$ cat src/rtl/transfer_data_pkg.sv
// Shared geometry, state encoding and source-address helper for the crop-window copier.
package transfer_data_pkg;

  localparam int SRC_COLS = 256;
  localparam int SRC_ROWS = 128;
  localparam int WIN      = 32;
  localparam int SRC_AW   = 15;
  localparam int DST_AW   = 10;

  typedef logic [1:0] state_t;

  localparam state_t IDLE  = 2'd0;
  localparam state_t READ  = 2'd1;
  localparam state_t FLUSH = 2'd2;
  localparam state_t DONE  = 2'd3;

  // Row and column are added in their own field widths, so each wraps on its own.
  function automatic logic [SRC_AW-1:0] crop_src_addr(
    input logic [DST_AW-1:0] k,
    input logic [6:0]        row0,
    input logic [7:0]        col0
  );
    logic [6:0] row;
    logic [7:0] col;
    row = row0 + {2'b00, k[9:5]};
    col = col0 + {3'b000, k[4:0]};
    return {row, col};
  endfunction

endpackage

$ cat src/rtl/crop_addr_gen.sv
// Pixel counter and registered source-address generator for the 32x32 crop window.
module crop_addr_gen
  import transfer_data_pkg::*;
#(
  parameter int CROP_ROW = 26,
  parameter int CROP_COL = 122
) (
  input  logic              clk,
  input  logic              rst_n,
  input  logic              load,
  input  logic              adv,
  output logic [DST_AW-1:0] pix,
  output logic [SRC_AW-1:0] addr_src,
  output logic              last
);

  localparam logic [6:0] ROW0 = 7'(CROP_ROW % SRC_ROWS);
  localparam logic [7:0] COL0 = 8'(CROP_COL % SRC_COLS);

  logic [DST_AW-1:0] pix_nxt;

  always_comb begin
    pix_nxt = pix;
    if (load) begin
      pix_nxt = '0;
    end else if (adv) begin
      pix_nxt = pix + DST_AW'(1);
    end
  end

  // pix always names the pixel whose address is currently on addr_src.
  always_ff @(posedge clk or negedge rst_n) begin
    if (!rst_n) begin
      pix      <= '0;
      addr_src <= '0;
    end else if (load || adv) begin
      pix      <= pix_nxt;
      addr_src <= crop_src_addr(pix_nxt, ROW0, COL0);
    end
  end

  assign last = (pix == DST_AW'(WIN * WIN - 1));

endmodule

$ cat src/rtl/transfer_data.sv
// One-shot 32x32 crop copy: sequencing FSM plus the 1-cycle destination write pipeline.
// Optional simulation checks are compiled in with TRANSFER_DATA_CHECK_EN.
//
// state | meaning
// IDLE  | reset state, starts the read burst on the first clock
// READ  | one source read per cycle, pixels 0..1023
// FLUSH | last destination write, no read
// DONE  | terminal, addresses held, enables low
module transfer_data
  import transfer_data_pkg::*;
#(
  parameter int CROP_ROW = 26,
  parameter int CROP_COL = 122
) (
  input  logic              clk,
  input  logic              rst_n,
  output logic              ce_src,
  output logic [SRC_AW-1:0] addr_src,
  output logic              ce_dst,
  output logic [DST_AW-1:0] addr_dst
);

  state_t            state, state_nxt;
  logic              gen_load, gen_adv;
  logic              ce_src_nxt, ce_dst_nxt;
  logic [DST_AW-1:0] addr_dst_nxt;
  logic [DST_AW-1:0] pix;
  logic              last;

  crop_addr_gen #(
    .CROP_ROW (CROP_ROW),
    .CROP_COL (CROP_COL)
  ) u_addr_gen (
    .clk      (clk),
    .rst_n    (rst_n),
    .load     (gen_load),
    .adv      (gen_adv),
    .pix      (pix),
    .addr_src (addr_src),
    .last     (last)
  );

  // The write for the pixel read this cycle lands next cycle, when its data arrives.
  always_comb begin
    state_nxt    = state;
    gen_load     = 1'b0;
    gen_adv      = 1'b0;
    ce_src_nxt   = 1'b0;
    ce_dst_nxt   = 1'b0;
    addr_dst_nxt = addr_dst;
    case (state)
      IDLE: begin
        state_nxt  = READ;
        gen_load   = 1'b1;
        ce_src_nxt = 1'b1;
      end
      READ: begin
        ce_dst_nxt   = 1'b1;
        addr_dst_nxt = pix;
        if (last) begin
          state_nxt = FLUSH;
        end else begin
          gen_adv    = 1'b1;
          ce_src_nxt = 1'b1;
        end
      end
      FLUSH: begin
        state_nxt = DONE;
      end
      DONE: begin
        state_nxt = DONE;
      end
      default: begin
        state_nxt = IDLE;
      end
    endcase
  end

  always_ff @(posedge clk or negedge rst_n) begin
    if (!rst_n) begin
      state    <= IDLE;
      ce_src   <= 1'b0;
      ce_dst   <= 1'b0;
      addr_dst <= '0;
    end else begin
      state    <= state_nxt;
      ce_src   <= ce_src_nxt;
      ce_dst   <= ce_dst_nxt;
      addr_dst <= addr_dst_nxt;
    end
  end

`ifdef TRANSFER_DATA_CHECK_EN
  if (CROP_ROW > SRC_ROWS - WIN || CROP_COL > SRC_COLS - WIN) begin : g_fit_chk
    $error("transfer_data: crop window at row %0d col %0d wraps the source image",
           CROP_ROW, CROP_COL);
  end

  // A write must trail a read by one cycle; the FLUSH write trails the last read.
  a_dst_follows_src : assert property (
    @(posedge clk) disable iff (!rst_n) ce_dst |-> ($past(ce_src) || state == FLUSH)
  ) else $error("transfer_data: ce_dst without a preceding ce_src cycle");
`else
  // Wrapping windows are accepted silently; no checking logic.
`endif

endmodule

$ cat config.mk
export PLATFORM = asap7
export DESIGN_NAME = transfer_data
export DESIGN_NICKNAME = d
export VERILOG_FILES = /design/src/rtl/transfer_data_pkg.sv /design/src/rtl/crop_addr_gen.sv /design/src/rtl/transfer_data.sv
export SDC_FILE = /design/constraint.sdc
export NUM_CORES = 1
export LEC_CHECK = 0
export CAP_MARGIN = 25
export CELL_PAD_IN_SITES_DETAIL_PLACEMENT = 1
export CELL_PAD_IN_SITES_GLOBAL_PLACEMENT = 1
export CORE_ASPECT_RATIO = 0.6
export CORE_MARGIN = 1
export CORE_UTILIZATION = 38
export CORNER = BC
export CTS_CLUSTER_SIZE = 25
export DETAILED_ROUTE_END_ITERATION = 10
export DONT_BUFFER_PORTS = 1
export GPL_TIMING_DRIVEN = 0
export PLACE_DENSITY = 0.72
export SYNTH_ARGS = -nofsm -noshare
export SYNTH_HDL_FRONTEND = slang
export SYNTH_SLANG_ARGS = --single-unit
$ cat constraint.sdc
# times in ps, capacitances in fF
create_clock -name clk -period 350 [get_ports clk]
set_clock_uncertainty 20 [all_clocks]
set_input_delay 87.5 -clock clk [delete_from_list [all_inputs] [get_ports clk]]
set_output_delay 87.5 -clock clk [all_outputs]
set_load 1 [all_outputs]
Yosys cells after proc, flatten, opt, wreduce, memory -nomap -nowiden --
Cells that the tools add are included.
Storage, ports and cells: flip-flop bits (word level) 39, bits in latches 0, bits in writable memories 0, memory bits (read-only) 0, bits of input ports 2, memories kept 0
Cells by class: add/sub/neg operators 3, $mul 0, div/mod/pow operators 0, order comparisons 0, equality and inequality tests 5, shift operators 0, multiplexer cells 9, bitwise operators 0, reductions and logical operators 3
Operators with widths (number):
- $mux W10 | 2
- $add A10 B1 Y10 const B | 1
- $eq A10 B10 Y1 const B | 1
- $add A7 B5 Y8 const A | 1
- $add A5 B5 Y6 const A | 1
- $pmux W2 S3 | 1
- $eq A2 B2 Y1 const B | 2
- $mux W1 | 4
- $eq A2 B1 Y1 const B | 1
- $logic_not A2 Y1 | 1
- $mux W2 | 1
- $ne A2 B2 Y1 const B | 1
- $pmux W1 S2 | 1
- $reduce_or A2 Y1 | 1
- $logic_or A1 B1 Y1 | 1

Depth between registers and ports, before layout --
Gate-level depths: netlist (run 1).
depth in word-level cells 6, depth in mapped cells 8, depth with buffers taken out 7

Cells and area by module --
A second synthesis (run 1) with hierarchy kept.
Unflattened totals: cells, all modules 190, area, all modules 27.133 µm²
Modules (own cells, without submodules):
- crop_addr_gen | instances 1, cells each 131, area each 18.065 µm², seq. area each 7.961 µm²
- transfer_data | instances 1, cells each 59, area each 9.069 µm², seq. area each 5.307 µm²

Worst setup path before layout (run 1) --
Ideal clock, no wire load.
path kind register to register, from register u_addr_gen.pix[2], to register u_addr_gen.addr_src[12], data arrival time 226.8 ps, required time 324.3 ps, path slack 97.4 ps, stages on the path, launching flop included 7, buffers on the path 0, period minus slack after synthesis 252.6 ps, cell sequence DFFASRHQNx1 OR5x1 OR3x2 OA221x2 AO32x1 AO32x1 AO221x2
On the way: cells in the longest elaborated chain, start to end 6, elaborated cells between the ends (all ways) 8, those cells by class 2 x add/sub; 1 x eq/ne; 4 x mux; 1 x reduce/logical
Ends and longest elaborated chain:
- from (decl) | line crop_addr_gen.sv:12 | output logic [DST_AW-1:0] pix,
- from (signal assigned) | line crop_addr_gen.sv:37 | pix <= pix_nxt;
- branches (longest 6 deep; another with $add A10 B1 Y10)
- to (signal assigned) | line crop_addr_gen.sv:38 | addr_src <= crop_src_addr(pix_nxt, ROW0, COL0);
- to (decl) | line crop_addr_gen.sv:13 | output logic [SRC_AW-1:0] addr_src,
Parallel ways; which one is timed is not known. A chain may end at the register's enable or synchronous reset.

Worst setup path in the final report (run 1) --
Same ends and word-level chain as after synthesis.

==> flow_metrics.py, run 1 <==
metrics = {
    "sta": {
        "max_slew_margin": 0.844,
        "finalSetupTns_ps": 0,
        "fin_ws_ps": 83.5,
        "setup_viol": 0,
        "max_freq_mhz": 3750,
        "slew_violations": 0,
        "hold_ws_ps": 6.75,
        "min_period_ps": 266,
        "rsz0062_at_grt": "false",
        "hold_viol_final": 0,
        "min_period_over_period": 0.761,
        "tightest_slew_ps": 49.9,
    },
    "routing": {
        "route.vias.total": 1724,
        "dr.first_iter.drc_count": 18,
        "antenna_left": 0,
        "post_drt_via_cell_ratio": 6.34,
        "wl_per_cell_um": 1.94,
        "drc": 0,
        "dr.pass1.iters": 2,
        "routed_wl_um": 528,
    },
    "placement": {
        "dp.cells": 264,
        "port_buffers": 0,
        "routabilityCongestion": 0.550,
        "place_area_um2": 29.2,
        "dp_slack_ps": 87.8,
        "dpl.hpwl_um": 409,
    },
    "power": {
        "p_sw_frac": 0.240,
        "intPower_mw": 0.168,
        "total_power_mw": 0.220,
        "vdd_ir_drop_max_mv": 3.57,
        "clockPowerShare": 0.510,
        "power.density_mw_per_mm2": 7320,
        "p_sw_mw": 0.0528,
        "p_seq_frac": 0.472,
        "p_comb_frac": 0.018,
        "p_leak_nw": 16.9,
    },
    "synthesis": {
        "synth_flop_cell": "DFFASRHQNx1",
        "syn-instance-count": 184,
        "yosysTopAreaCell": "DFFASRHQNx1",
        "synthesis.area_um2": 26.3,
        "postSynthAreaPerCell_um2": 0.143,
        "synth_comb_area_leader": "simple AND/OR/NAND/NOR gates",
        "synth_top_area_frac": 0.504,
        "synth_common_cells": "37 x INVx1, 35 x DFFASRHQNx1, 16 x OA21x2",
        "ys_async_sr_fraction": 1.00,
        "synthXorXnorAreaFrac": 0.0365,
        "ys_top_cells_by_area": "DFFASRHQNx1 50%, OA21x2 6.2%, INVx1 6.1%",
        "ys_warn_count": 1,
        "synthAdderAreaFrac": 0,
        "synth_compound_area_frac": 0.159,
        "synth_cell_types": 32,
        "yosys.area_share.simple": 0.192,
        "yosysMostFrequentCell": "INVx1",
        "synth-seq-area-share": 0.504,
        "synth-seq-cells": 35,
    },
    "worst_setup_path": {
        "timing.rr.start": "u_addr_gen.pix[2]$_DFFE_PN0P_",
        "crit_type": "reg -> reg",
        "worst_setup_path_end_kind": "flop",
        "worst-path-max-fanout": 5,
        "start_kind": "flop",
        "worstPathArrival_ps": 284,
        "startpoint": "u_addr_gen.pix[2]$_DFFE_PN0P_",
        "cp_data_required_time_ps": 367,
    },
    "floorplan": {
        "die_y_um": 8.45,
        "dieArea_um2": 108,
        "row_count": 23,
        "ios": 29,
        "initial_utilization": 0.397,
        "core_um2": 66.4,
        "die_x_um": 12.7,
    },
    "global_routing": {
        "gr-usage-m3": 0.113,
        "grt.busiest_layer": "M2",
        "grt_pass1_vias": 1675,
        "grt_usage": 0.0652,
        "globalRoutem4Util": 0.0313,
        "grt_remaining_overflow": 0,
        "grt_pass1_wl_um": 868,
        "grt_max_degree": 36,
        "m2_usage": 0.160,
    },
    "finish": {
        "final_area_um2": 30.1,
        "syn_to_final_growth_pct": 14.3,
        "drive_gt1_frac": 0.265,
        "fin_cells": 272,
        "fin_util": 0.453,
        "num_antenna_cells": 0,
        "nNetsFinal": 227,
    },
    "clock_tree": {
        "root_buffer": "BUFx4",
        "cts_hold_buf": 0,
        "clk_path_buf_depth": 2,
        "cts.clk_slew.worst_paths_ps": 15,
        "clock_tree.htree_level_count": 2,
        "cts.sinks": 35,
        "postCtsSetupBuffers": 0,
        "clock_latency_ps": 41,
        "cts_buffers": 5,
        "cts_tree": "done",
        "cts-resized-gates": 0,
    },
    "flow_run": {
        "drv_cap": 0,
    },
    "run_status": {
        "status": "finished clean",
    },
    "worst_hold_path": {
        "worst_hold_path_type": "in -> async",
    },
}
-- sequential cells by signal (all words and copies together), names as in the netlist --
name	cells
addr_dst	10
ce_dst	1
ce_src	1
state	2
u_addr_gen.addr_src	11
u_addr_gen.pix	10
-- worst paths after layout --
path                                                             to  slack, ps  depth (start not counted)
worst max-delay path            u_addr_gen.addr_src[12]$_DFFE_PN0P_         84                          6
worst min-delay path                        addr_dst[7]$_DFFE_PN0P_          7                          0
worst max register to register  u_addr_gen.addr_src[12]$_DFFE_PN0P_         84                          6
worst min register to register   u_addr_gen.addr_src[6]$_DFFE_PN0P_         19                          1
max in group asynchronous             u_addr_gen.pix[3]$_DFFE_PN0P_        289                          0
min in group clk                 u_addr_gen.addr_src[6]$_DFFE_PN0P_         19                          1
-- critical path, cell delays in order (launching register included) --
cell	delay, ps
DFFASRHQNx1	55
OR5x1	48
OR3x2	33
OA221x2	30
AO32x1	30
AO32x1	23
AO221x2	23
-- cell families (layout without fill, tap and decap cells) --
group	Yosys count	count (layout)
AO/OA/AOI/OAI	38	38
buffers and inverters	50	58
other	2	36
XOR/XNOR	6	6
AND/OR/NAND/NOR	53	53
flip-flops	35	35
-- power by group through the flow --
stage	logic, mW	registers, mW	clock network, mW
final	0.00399	0.104	0.112
after global routing	0.00445	0.104	0.117
after CTS	0.00379	0.104	0.114
after detailed placement	0.00379	0.107	0
after global placement	0.00379	0.107	0
after floorplan	0.00379	0.107	0
-- area by class of cell --
class                   count  area (um^2)
plain buffers              13         1.15
multi-input cells          97         10.2
tie cells                  36         1.57
inverters                  37         1.62
well taps                  46         1.34
clock buffers               8        0.933
flip-flops and latches     35         13.3
fillers                   436         36.3
-- routing by layer --
| layer | routed length [um] | part of all wire | up-vias |
|---|---|---|---|
| M7 | 0 | 0 | - |
| M6 | 0 | 0 | 0 |
| M5 | 9 | 0.017 | 0 |
| M4 | 61 | 0.12 | 19 |
| M3 | 221 | 0.42 | 100 |
| M2 | 234 | 0.44 | 971 |
| M1 | - | - | 634 |
-- cells in the final DEF (no fill, tap or decap) --
| master | count |
|---|---|
| XOR2x2 | 2 |
| BUFx8 | 4 |
| TIELOx1 | 1 |
| BUFx2 | 12 |
| OA211x2 | 1 |
| AO221x2 | 1 |
| OAI21x1 | 3 |
| OR4x2 | 1 |
| BUFx4 | 5 |
| AND2x2 | 9 |
| OR4x1 | 2 |
| OA221x2 | 1 |
| AND3x1 | 2 |
| AOI21x1 | 2 |
| NOR2x1 | 6 |
| TIEHIx1 | 35 |
| OR5x1 | 1 |
| AND5x1 | 1 |
| AO21x1 | 7 |
| INVx1 | 37 |
| OR3x4 | 1 |
| OR3x1 | 14 |
| OA21x2 | 16 |
| NAND2x1 | 10 |
| DFFASRHQNx1 | 35 |
| OR2x4 | 1 |
| OR2x2 | 1 |
| AO32x1 | 5 |
| OR3x2 | 1 |
| AO221x1 | 1 |
| NOR3x1 | 3 |
| XNOR2x2 | 4 |
| AO22x1 | 1 |
Power figures use the tool's default switching activity.
==> run 2: changes to the inputs <==
--- a/config.mk
+++ b/config.mk
@@ -16,7 +16,7 @@
 export DETAILED_ROUTE_END_ITERATION = 10
 export DONT_BUFFER_PORTS = 1
 export GPL_TIMING_DRIVEN = 0
-export PLACE_DENSITY = 0.72
+export PLACE_DENSITY = 0.74
 export SYNTH_ARGS = -nofsm -noshare
 export SYNTH_HDL_FRONTEND = slang
 export SYNTH_SLANG_ARGS = --single-unit
==> constraint.sdc (replaced) <==
# times in ps, capacitances in fF
create_clock -name clk -period 240 [get_ports clk]
set_clock_uncertainty 20 [all_clocks]
set_input_delay 60 -clock clk [delete_from_list [all_inputs] [get_ports clk]]
set_output_delay 60 -clock clk [all_outputs]
set_load 1 [all_outputs]
==> run 2 against run 1 <==
- the flow now finishes with violations (negative setup slack)
- combinational power grew to 2.6 times the previous value
- wire length increased by 6.3%
- critical path depth unchanged
- critical endpoint unchanged
- largest power group unchanged
- highest routed layer unchanged
==> flow_metrics.py, run 2 (same netlist as run 1, synthesis figures left out) <==
metrics = {
    "run_status": {
        "status": "finished with violations",
        "violations": "negative setup slack",
    },
    "global_routing": {
        "grt_max_degree": 36,
        "grt_remaining_overflow": 0,
        "grt_usage": 0.0662,
        "grt_pass1_vias": 1713,
        "grt_pass1_wl_um": 877,
    },
    "floorplan": {
        "ios": 29,
        "die_x_um": 12.7,
        "dieArea_um2": 108,
        "row_count": 23,
        "initial_utilization": 0.397,
        "die_y_um": 8.45,
        "core_um2": 66.4,
    },
    "finish": {
        "nNetsFinal": 249,
        "num_antenna_cells": 0,
        "largest_reg_flops": 11,
        "multi_input_area_um2": 10.4,
        "seqCellArea_um2": 13.3,
        "n_fill_cell": 449,
        "regMostFlops": "u_addr_gen.addr_src",
        "fin_util": 0.486,
        "final_cell_mix": "36 x INVx1, 35 x DFFASRHQNx1, 35 x TIEHIx1",
        "drive_gt1_frac": 0.351,
        "syn_to_final_growth_pct": 22.4,
        "layout_commonest_cell": "INVx1",
        "largestRegisters": "u_addr_gen.addr_src: 11 flops, addr_dst: 10 flops, u_addr_gen.pix: 10 flops",
        "fin_cells": 294,
    },
    "sta": {
        "rsz0062_at_grt": "true",
        "max_freq_mhz": 3980,
        "hold_viol_final": 0,
        "slew_violations": 0,
        "tightest_slew_ps": 117,
        "fin_ws_ps": -11.1,
        "setup_viol": 2,
        "max_slew_margin": 0.635,
        "min_period_over_period": 1.05,
        "finalSetupTns_ps": -11.7,
        "min_period_ps": 251,
    },
    "worst_setup_path": {
        "startpoint": "u_addr_gen.pix[4]$_DFFE_PN0P_",
        "reg2regPathDepth": 6,
        "worst-path-max-fanout": 4,
        "rrSetupSlack_ps": -11,
        "cp_data_required_time_ps": 257,
        "rr_endpoint": "u_addr_gen.addr_src[12]$_DFFE_PN0P_",
        "start_kind": "flop",
        "worst_setup_path_end_kind": "flop",
        "timing.rr.start": "u_addr_gen.pix[4]$_DFFE_PN0P_",
        "worstPathArrival_ps": 268,
        "crit_type": "reg -> reg",
    },
    "routing": {
        "wl_per_cell_um": 1.91,
        "wl_m3_um": 246,
        "routed_wl_um": 561,
        "wl_m2_um": 247,
        "maxUsedRoutingLayer": "M5",
        "antenna_left": 0,
        "dr_wl_m4_um": 52,
        "dr.first_iter.drc_count": 35,
        "dr.pass1.iters": 2,
        "post_drt_via_cell_ratio": 6.34,
        "drc": 0,
        "route.vias.total": 1864,
    },
    "power": {
        "total_power_mw": 0.327,
        "p_sw_frac": 0.252,
        "vdd_ir_drop_max_mv": 4.33,
        "p_seq_frac": 0.464,
        "p_comb_frac": 0.032,
        "p_leak_nw": 20.1,
        "intPower_mw": 0.245,
        "p_sw_mw": 0.0825,
        "power.density_mw_per_mm2": 10200,
        "clockPowerShare": 0.504,
    },
    "flow_run": {
        "drv_cap": 0,
    },
    "clock_tree": {
        "cts_buffers": 5,
        "clock_tree.htree_level_count": 2,
        "clk_path_buf_depth": 2,
        "cts_tree": "done",
        "root_buffer": "BUFx4",
        "clock_latency_ps": 41,
        "cts.sinks": 35,
        "cts.clk_slew.worst_paths_ps": 16,
    },
    "placement": {
        "routabilityCongestion": 0.519,
        "dpl.hpwl_um": 392,
        "dp.cells": 264,
        "port_buffers": 0,
    },
    "worst_hold_path": {
        "worst_hold_path_type": "in -> async",
    },
}
[run 2: changes by cell type in the layout (fill, tap and decap cells not counted), sizes merged]
cell and delta:
BUF +22
[run 2: how the worst max path moves through the flow]
stage	end	cells after the start	slack, ps
after floorplan	u_addr_gen.addr_src[12]$_DFFE_PN0P_	6	-6
after global routing	u_addr_gen.addr_src[12]$_DFFE_PN0P_	6	-14
after CTS	u_addr_gen.addr_src[12]$_DFFE_PN0P_	6	-14
final	u_addr_gen.addr_src[12]$_DFFE_PN0P_	6	-11
after detailed placement	u_addr_gen.addr_src[12]$_DFFE_PN0P_	6	-21
after global placement	u_addr_gen.addr_src[12]$_DFFE_PN0P_	6	-19
[run 2: through the flow]
step	hold slack (ps)	worst slack, ps	instance area, um^2
after floorplan	17.0	-6.05	28.0
after global placement	18.3	-18.9	29.3
after global routing	20.2	-14.5	32.3
after CTS	19.3	-14.1	31.7
final	17.9	-11.1	32.3
after detailed placement	18.6	-20.9	29.3
[run 2: worst max-delay path: stages, from the launching register on]
cell	delay, ps
DFFASRHQNx1	48
OR5x1	44
OR3x2	33
OA221x2	28
AO32x1	26
AO32x1	22
AO221x2	24
[run 2: final cells by class]
class                   count  share of cell area
plain buffers              12              0.0344
tie cells                  36              0.0488
multi-input cells          97               0.322
clock buffers               8              0.0289
well taps                  46              0.0416
flip-flops and latches     35               0.411
repair buffers             23              0.0619
inverters                  37              0.0506
[run 2: routing by layer]
layer  vias up  global-route usage
M1         677                   -
M2        1062               0.163
M3         106               0.121
M4          19              0.0254
M5           0              0.0146
M6           0                   0
M7           -                   0
[run 2: timing repair]
action	CTS	global route
setup buffers	15	7
endpoints found under the hold margin	35	0
resized for setup	5	1
pin swaps	7	6
hold buffers	1	0
setup endpoints to repair	10	9
cloned	0	0
[run 2: power groups by stage]
stage | Clock, mW | Sequential, mW | Combinational, mW
after global placement | 0 | 0.156 | 0.00552
after floorplan | 0 | 0.156 | 0.00552
after detailed placement | 0 | 0.156 | 0.00552
final | 0.165 | 0.152 | 0.0104
after global routing | 0.174 | 0.152 | 0.0114
after CTS | 0.169 | 0.152 | 0.0102
==> run 3: changes to the inputs <==
--- a/config.mk
+++ b/config.mk
@@ -5,18 +5,19 @@
 export SDC_FILE = /design/constraint.sdc
 export NUM_CORES = 1
 export LEC_CHECK = 0
+export ABC_AREA = 1
 export CAP_MARGIN = 25
 export CELL_PAD_IN_SITES_DETAIL_PLACEMENT = 1
 export CELL_PAD_IN_SITES_GLOBAL_PLACEMENT = 1
-export CORE_ASPECT_RATIO = 0.6
+export CORE_ASPECT_RATIO = 1.4
 export CORE_MARGIN = 1
-export CORE_UTILIZATION = 38
+export CORE_UTILIZATION = 40
 export CORNER = BC
 export CTS_CLUSTER_SIZE = 25
 export DETAILED_ROUTE_END_ITERATION = 10
 export DONT_BUFFER_PORTS = 1
 export GPL_TIMING_DRIVEN = 0
-export PLACE_DENSITY = 0.74
+export PLACE_DENSITY = 0.77
 export SYNTH_ARGS = -nofsm -noshare
 export SYNTH_HDL_FRONTEND = slang
 export SYNTH_SLANG_ARGS = --single-unit
==> run 3 against run 2 <==
- the run still ends with negative setup slack unresolved
- cell count grew 9.5%
- global-route usage fell by 0.47 points
- register-to-register slack improved by 2 ps
- setup slack improved by 1.6 ps
- largest cell class unchanged
==> flow_metrics.py, run 3 <==
metrics = {
    "synthesis": {
        "postSynthAreaPerCell_um2": 0.142,
        "synth_common_cells": "38 x INVx1, 35 x DFFASRHQNx1, 20 x NOR2x1",
        "ys_async_sr_fraction": 1.00,
        "yosysTopAreaCell": "DFFASRHQNx1",
        "ys_warn_count": 1,
        "syn-instance-count": 185,
        "yosysMostFrequentCell": "INVx1",
        "synth-seq-area-share": 0.505,
        "synth_flop_cell": "DFFASRHQNx1",
        "synth_cell_types": 26,
        "synth-seq-cells": 35,
        "ys_top_cells_by_area": "DFFASRHQNx1 50%, NOR2x1 6.7%, INVx1 6.3%",
        "synth_top_area_frac": 0.505,
        "synthesis.area_um2": 26.3,
    },
    "sta": {
        "min_period_over_period": 1.04,
        "max_freq_mhz": 4010,
        "fin_ws_ps": -9.48,
        "max_slew_margin": 0.622,
        "min_period_ps": 249,
        "slew_violations": 0,
        "hold_ws_ps": 16.4,
        "rsz0062_at_grt": "true",
        "tightest_slew_ps": 121,
        "hold_viol_final": 0,
        "setup_viol": 5,
    },
    "power": {
        "p_seq_frac": 0.499,
        "p_leak_nw": 19.5,
        "power.density_mw_per_mm2": 9120,
        "vdd_ir_drop_max_mv": 1.87,
        "p_sw_mw": 0.0807,
        "p_sw_frac": 0.266,
        "p_comb_frac": 0.034,
        "intPower_mw": 0.222,
        "clockPowerShare": 0.468,
    },
    "worst_setup_path": {
        "rrSetupSlack_ps": -9,
        "worst-path-max-fanout": 4,
        "worst_setup_path_end_kind": "flop",
        "worstPathArrival_ps": 255,
        "timing.rr.start": "u_addr_gen.pix[1]$_DFFE_PN0P_",
        "crit_type": "reg -> reg",
        "cp_data_required_time_ps": 245,
        "reg2regPathDepth": 12,
        "start_kind": "flop",
        "rr_endpoint": "u_addr_gen.addr_src[4]$_DFFE_PN0P_",
    },
    "floorplan": {
        "dieArea_um2": 103,
        "row_count": 35,
        "die_x_um": 8.85,
        "ios": 29,
        "die_y_um": 11.6,
        "core_um2": 64.3,
        "initial_utilization": 0.409,
    },
    "finish": {
        "final_cell_mix": "38 x INVx1, 35 x DFFASRHQNx1, 35 x TIEHIx1",
        "largest_reg_flops": 11,
        "num_antenna_cells": 0,
        "multi_input_area_um2": 10.9,
        "layout_commonest_cell": "INVx1",
        "drive_gt1_frac": 0.298,
        "syn_to_final_growth_pct": 26.4,
        "largestRegisters": "u_addr_gen.addr_src: 11 flops, addr_dst: 10 flops, u_addr_gen.pix: 10 flops",
        "regMostFlops": "u_addr_gen.addr_src",
        "nNetsFinal": 253,
        "seqCellArea_um2": 13.3,
        "fin_cells": 322,
        "n_fill_cell": 451,
    },
    "routing": {
        "wl_per_cell_um": 1.47,
        "dr.first_iter.drc_count": 58,
        "wl_m3_um": 268,
        "dr.pass1.iters": 4,
        "dr_wl_m4_um": 35,
        "wl_m2_um": 151,
        "routed_wl_um": 472,
        "antenna_left": 0,
        "post_drt_via_cell_ratio": 5.11,
        "route.vias.total": 1644,
        "drc": 0,
    },
    "clock_tree": {
        "clock_latency_ps": 38,
        "clk_path_buf_depth": 2,
        "cts.clk_slew.worst_paths_ps": 23,
        "root_buffer": "BUFx2",
        "cts.sinks": 35,
        "cts_tree": "done",
        "clock_tree.htree_level_count": 2,
        "cts_buffers": 5,
    },
    "placement": {
        "port_buffers": 0,
        "dpl.hpwl_um": 329,
        "routabilityCongestion": 0.511,
        "dp_slack_ps": -58.4,
        "dp.cells": 289,
    },
    "global_routing": {
        "grt_remaining_overflow": 0,
        "grt_pass1_vias": 1683,
        "grt_pass1_wl_um": 780,
        "grt_max_degree": 36,
        "grt_usage": 0.0615,
    },
    "run_status": {
        "status": "finished with violations",
        "violations": "negative setup slack",
    },
    "flow_run": {
        "drv_cap": 0,
    },
    "worst_hold_path": {
        "worst_hold_path_type": "in -> async",
    },
}
-- run 3: what timing repair did --
| action | CTS | global route |
|---|---|---|
| hold buffers | 1 | 0 |
| resized for setup | 6 | 1 |
| setup buffers | 19 | 4 |
| setup endpoints to repair | 18 | 9 |
| endpoints found under the hold margin | 35 | 0 |
| cloned | 1 | 0 |
| pin swaps | 10 | 14 |
-- run 3: how the worst max path moves through the flow --
| stage | start | cells past startpoint | end |
|---|---|---|---|
| final | u_addr_gen.pix[1]$_DFFE_PN0P_ | 12 | u_addr_gen.addr_src[4]$_DFFE_PN0P_ |
| after global routing | u_addr_gen.pix[1]$_DFFE_PN0P_ | 12 | u_addr_gen.addr_src[4]$_DFFE_PN0P_ |
| after CTS | u_addr_gen.pix[5]$_DFFE_PN0P_ | 12 | u_addr_gen.addr_src[4]$_DFFE_PN0P_ |
| after detailed placement | u_addr_gen.pix[1]$_DFFE_PN0P_ | 10 | u_addr_gen.addr_src[11]$_DFFE_PN0P_ |
| after global placement | u_addr_gen.pix[0]$_DFFE_PN0P_ | 10 | u_addr_gen.addr_src[11]$_DFFE_PN0P_ |
| after floorplan | u_addr_gen.pix[1]$_DFFE_PN0P_ | 10 | u_addr_gen.addr_src[11]$_DFFE_PN0P_ |
-- run 3: cells by family (layout without fill, tap and decap cells) --
group / Yosys count / count (layout) / share of synthesized area
AOI/OAI and AO/OA: 40 / 40 / 0.162
other: 2 / 36 / 0.00333
xor gates and xnor gates: 6 / 6 / 0.0366
and+or+nand+nor: 55 / 56 / 0.202
DFF: 35 / 35 / 0.505
buffers and inverters: 47 / 79 / 0.0910
-- run 3: cell type report --
type,instances,share of cell area
Tie cell,36,0.0474
Tap cell,70,0.0614
Buffer,8,0.0184
Sequential cell,35,0.399
Inverter,39,0.0535
Multi-Input combinational cell,102,0.329
Timing Repair Buffer,24,0.0671
Clock buffer,8,0.0237
-- run 3: power by group through the flow --
stage / clock [mW] / sequential [mW] / combinational [mW]
after global routing: 0.150 / 0.151 / 0.0112
after detailed placement: 0 / 0.156 / 0.00552
after CTS: 0.144 / 0.151 / 0.0101
final: 0.142 / 0.151 / 0.0102
after global placement: 0 / 0.156 / 0.00552
after floorplan: 0 / 0.156 / 0.00552
-- run 3: critical path: stages (launching register included) --
cell         delay [ps]
DFFASRHQNx1          51
NOR2x2               15
NAND2x2              15
NOR2x2               10
AOI21x1              16
BUFx3                20
BUFx6f               15
NAND2x2               6
OAI21x1              10
NOR2x1               17
NOR3x1               19
AOI21x1              10
NAND2x1               9
-- run 3: metal layers --
layer | global-route usage | up-vias | part of all wire
M1 | - | 650 | -
M2 | 0.106 | 901 | 0.32
M4 | 0.0207 | 20 | 0.074
M6 | 0 | 0 | 0
M3 | 0.144 | 73 | 0.57
M7 | 0 | - | 0
M5 | 0.0255 | 0 | 0.038
-- run 3: metrics by stage --
step / area [um^2] / setup TNS, ps / power, mW / utilization
2_1_floorplan: 27.8 / -191 / 0.162 / -
3_3_place_gp: 29.8 / -515 / 0.161 / 0.464
3_5_place_dp: 29.8 / -521 / 0.161 / 0.464
4_1_cts: 32.8 / -17.5 / 0.305 / 0.510
5_1_grt: 33.2 / -77.9 / 0.312 / 0.517
6_report: 33.2 / -29.6 / 0.303 / 0.517
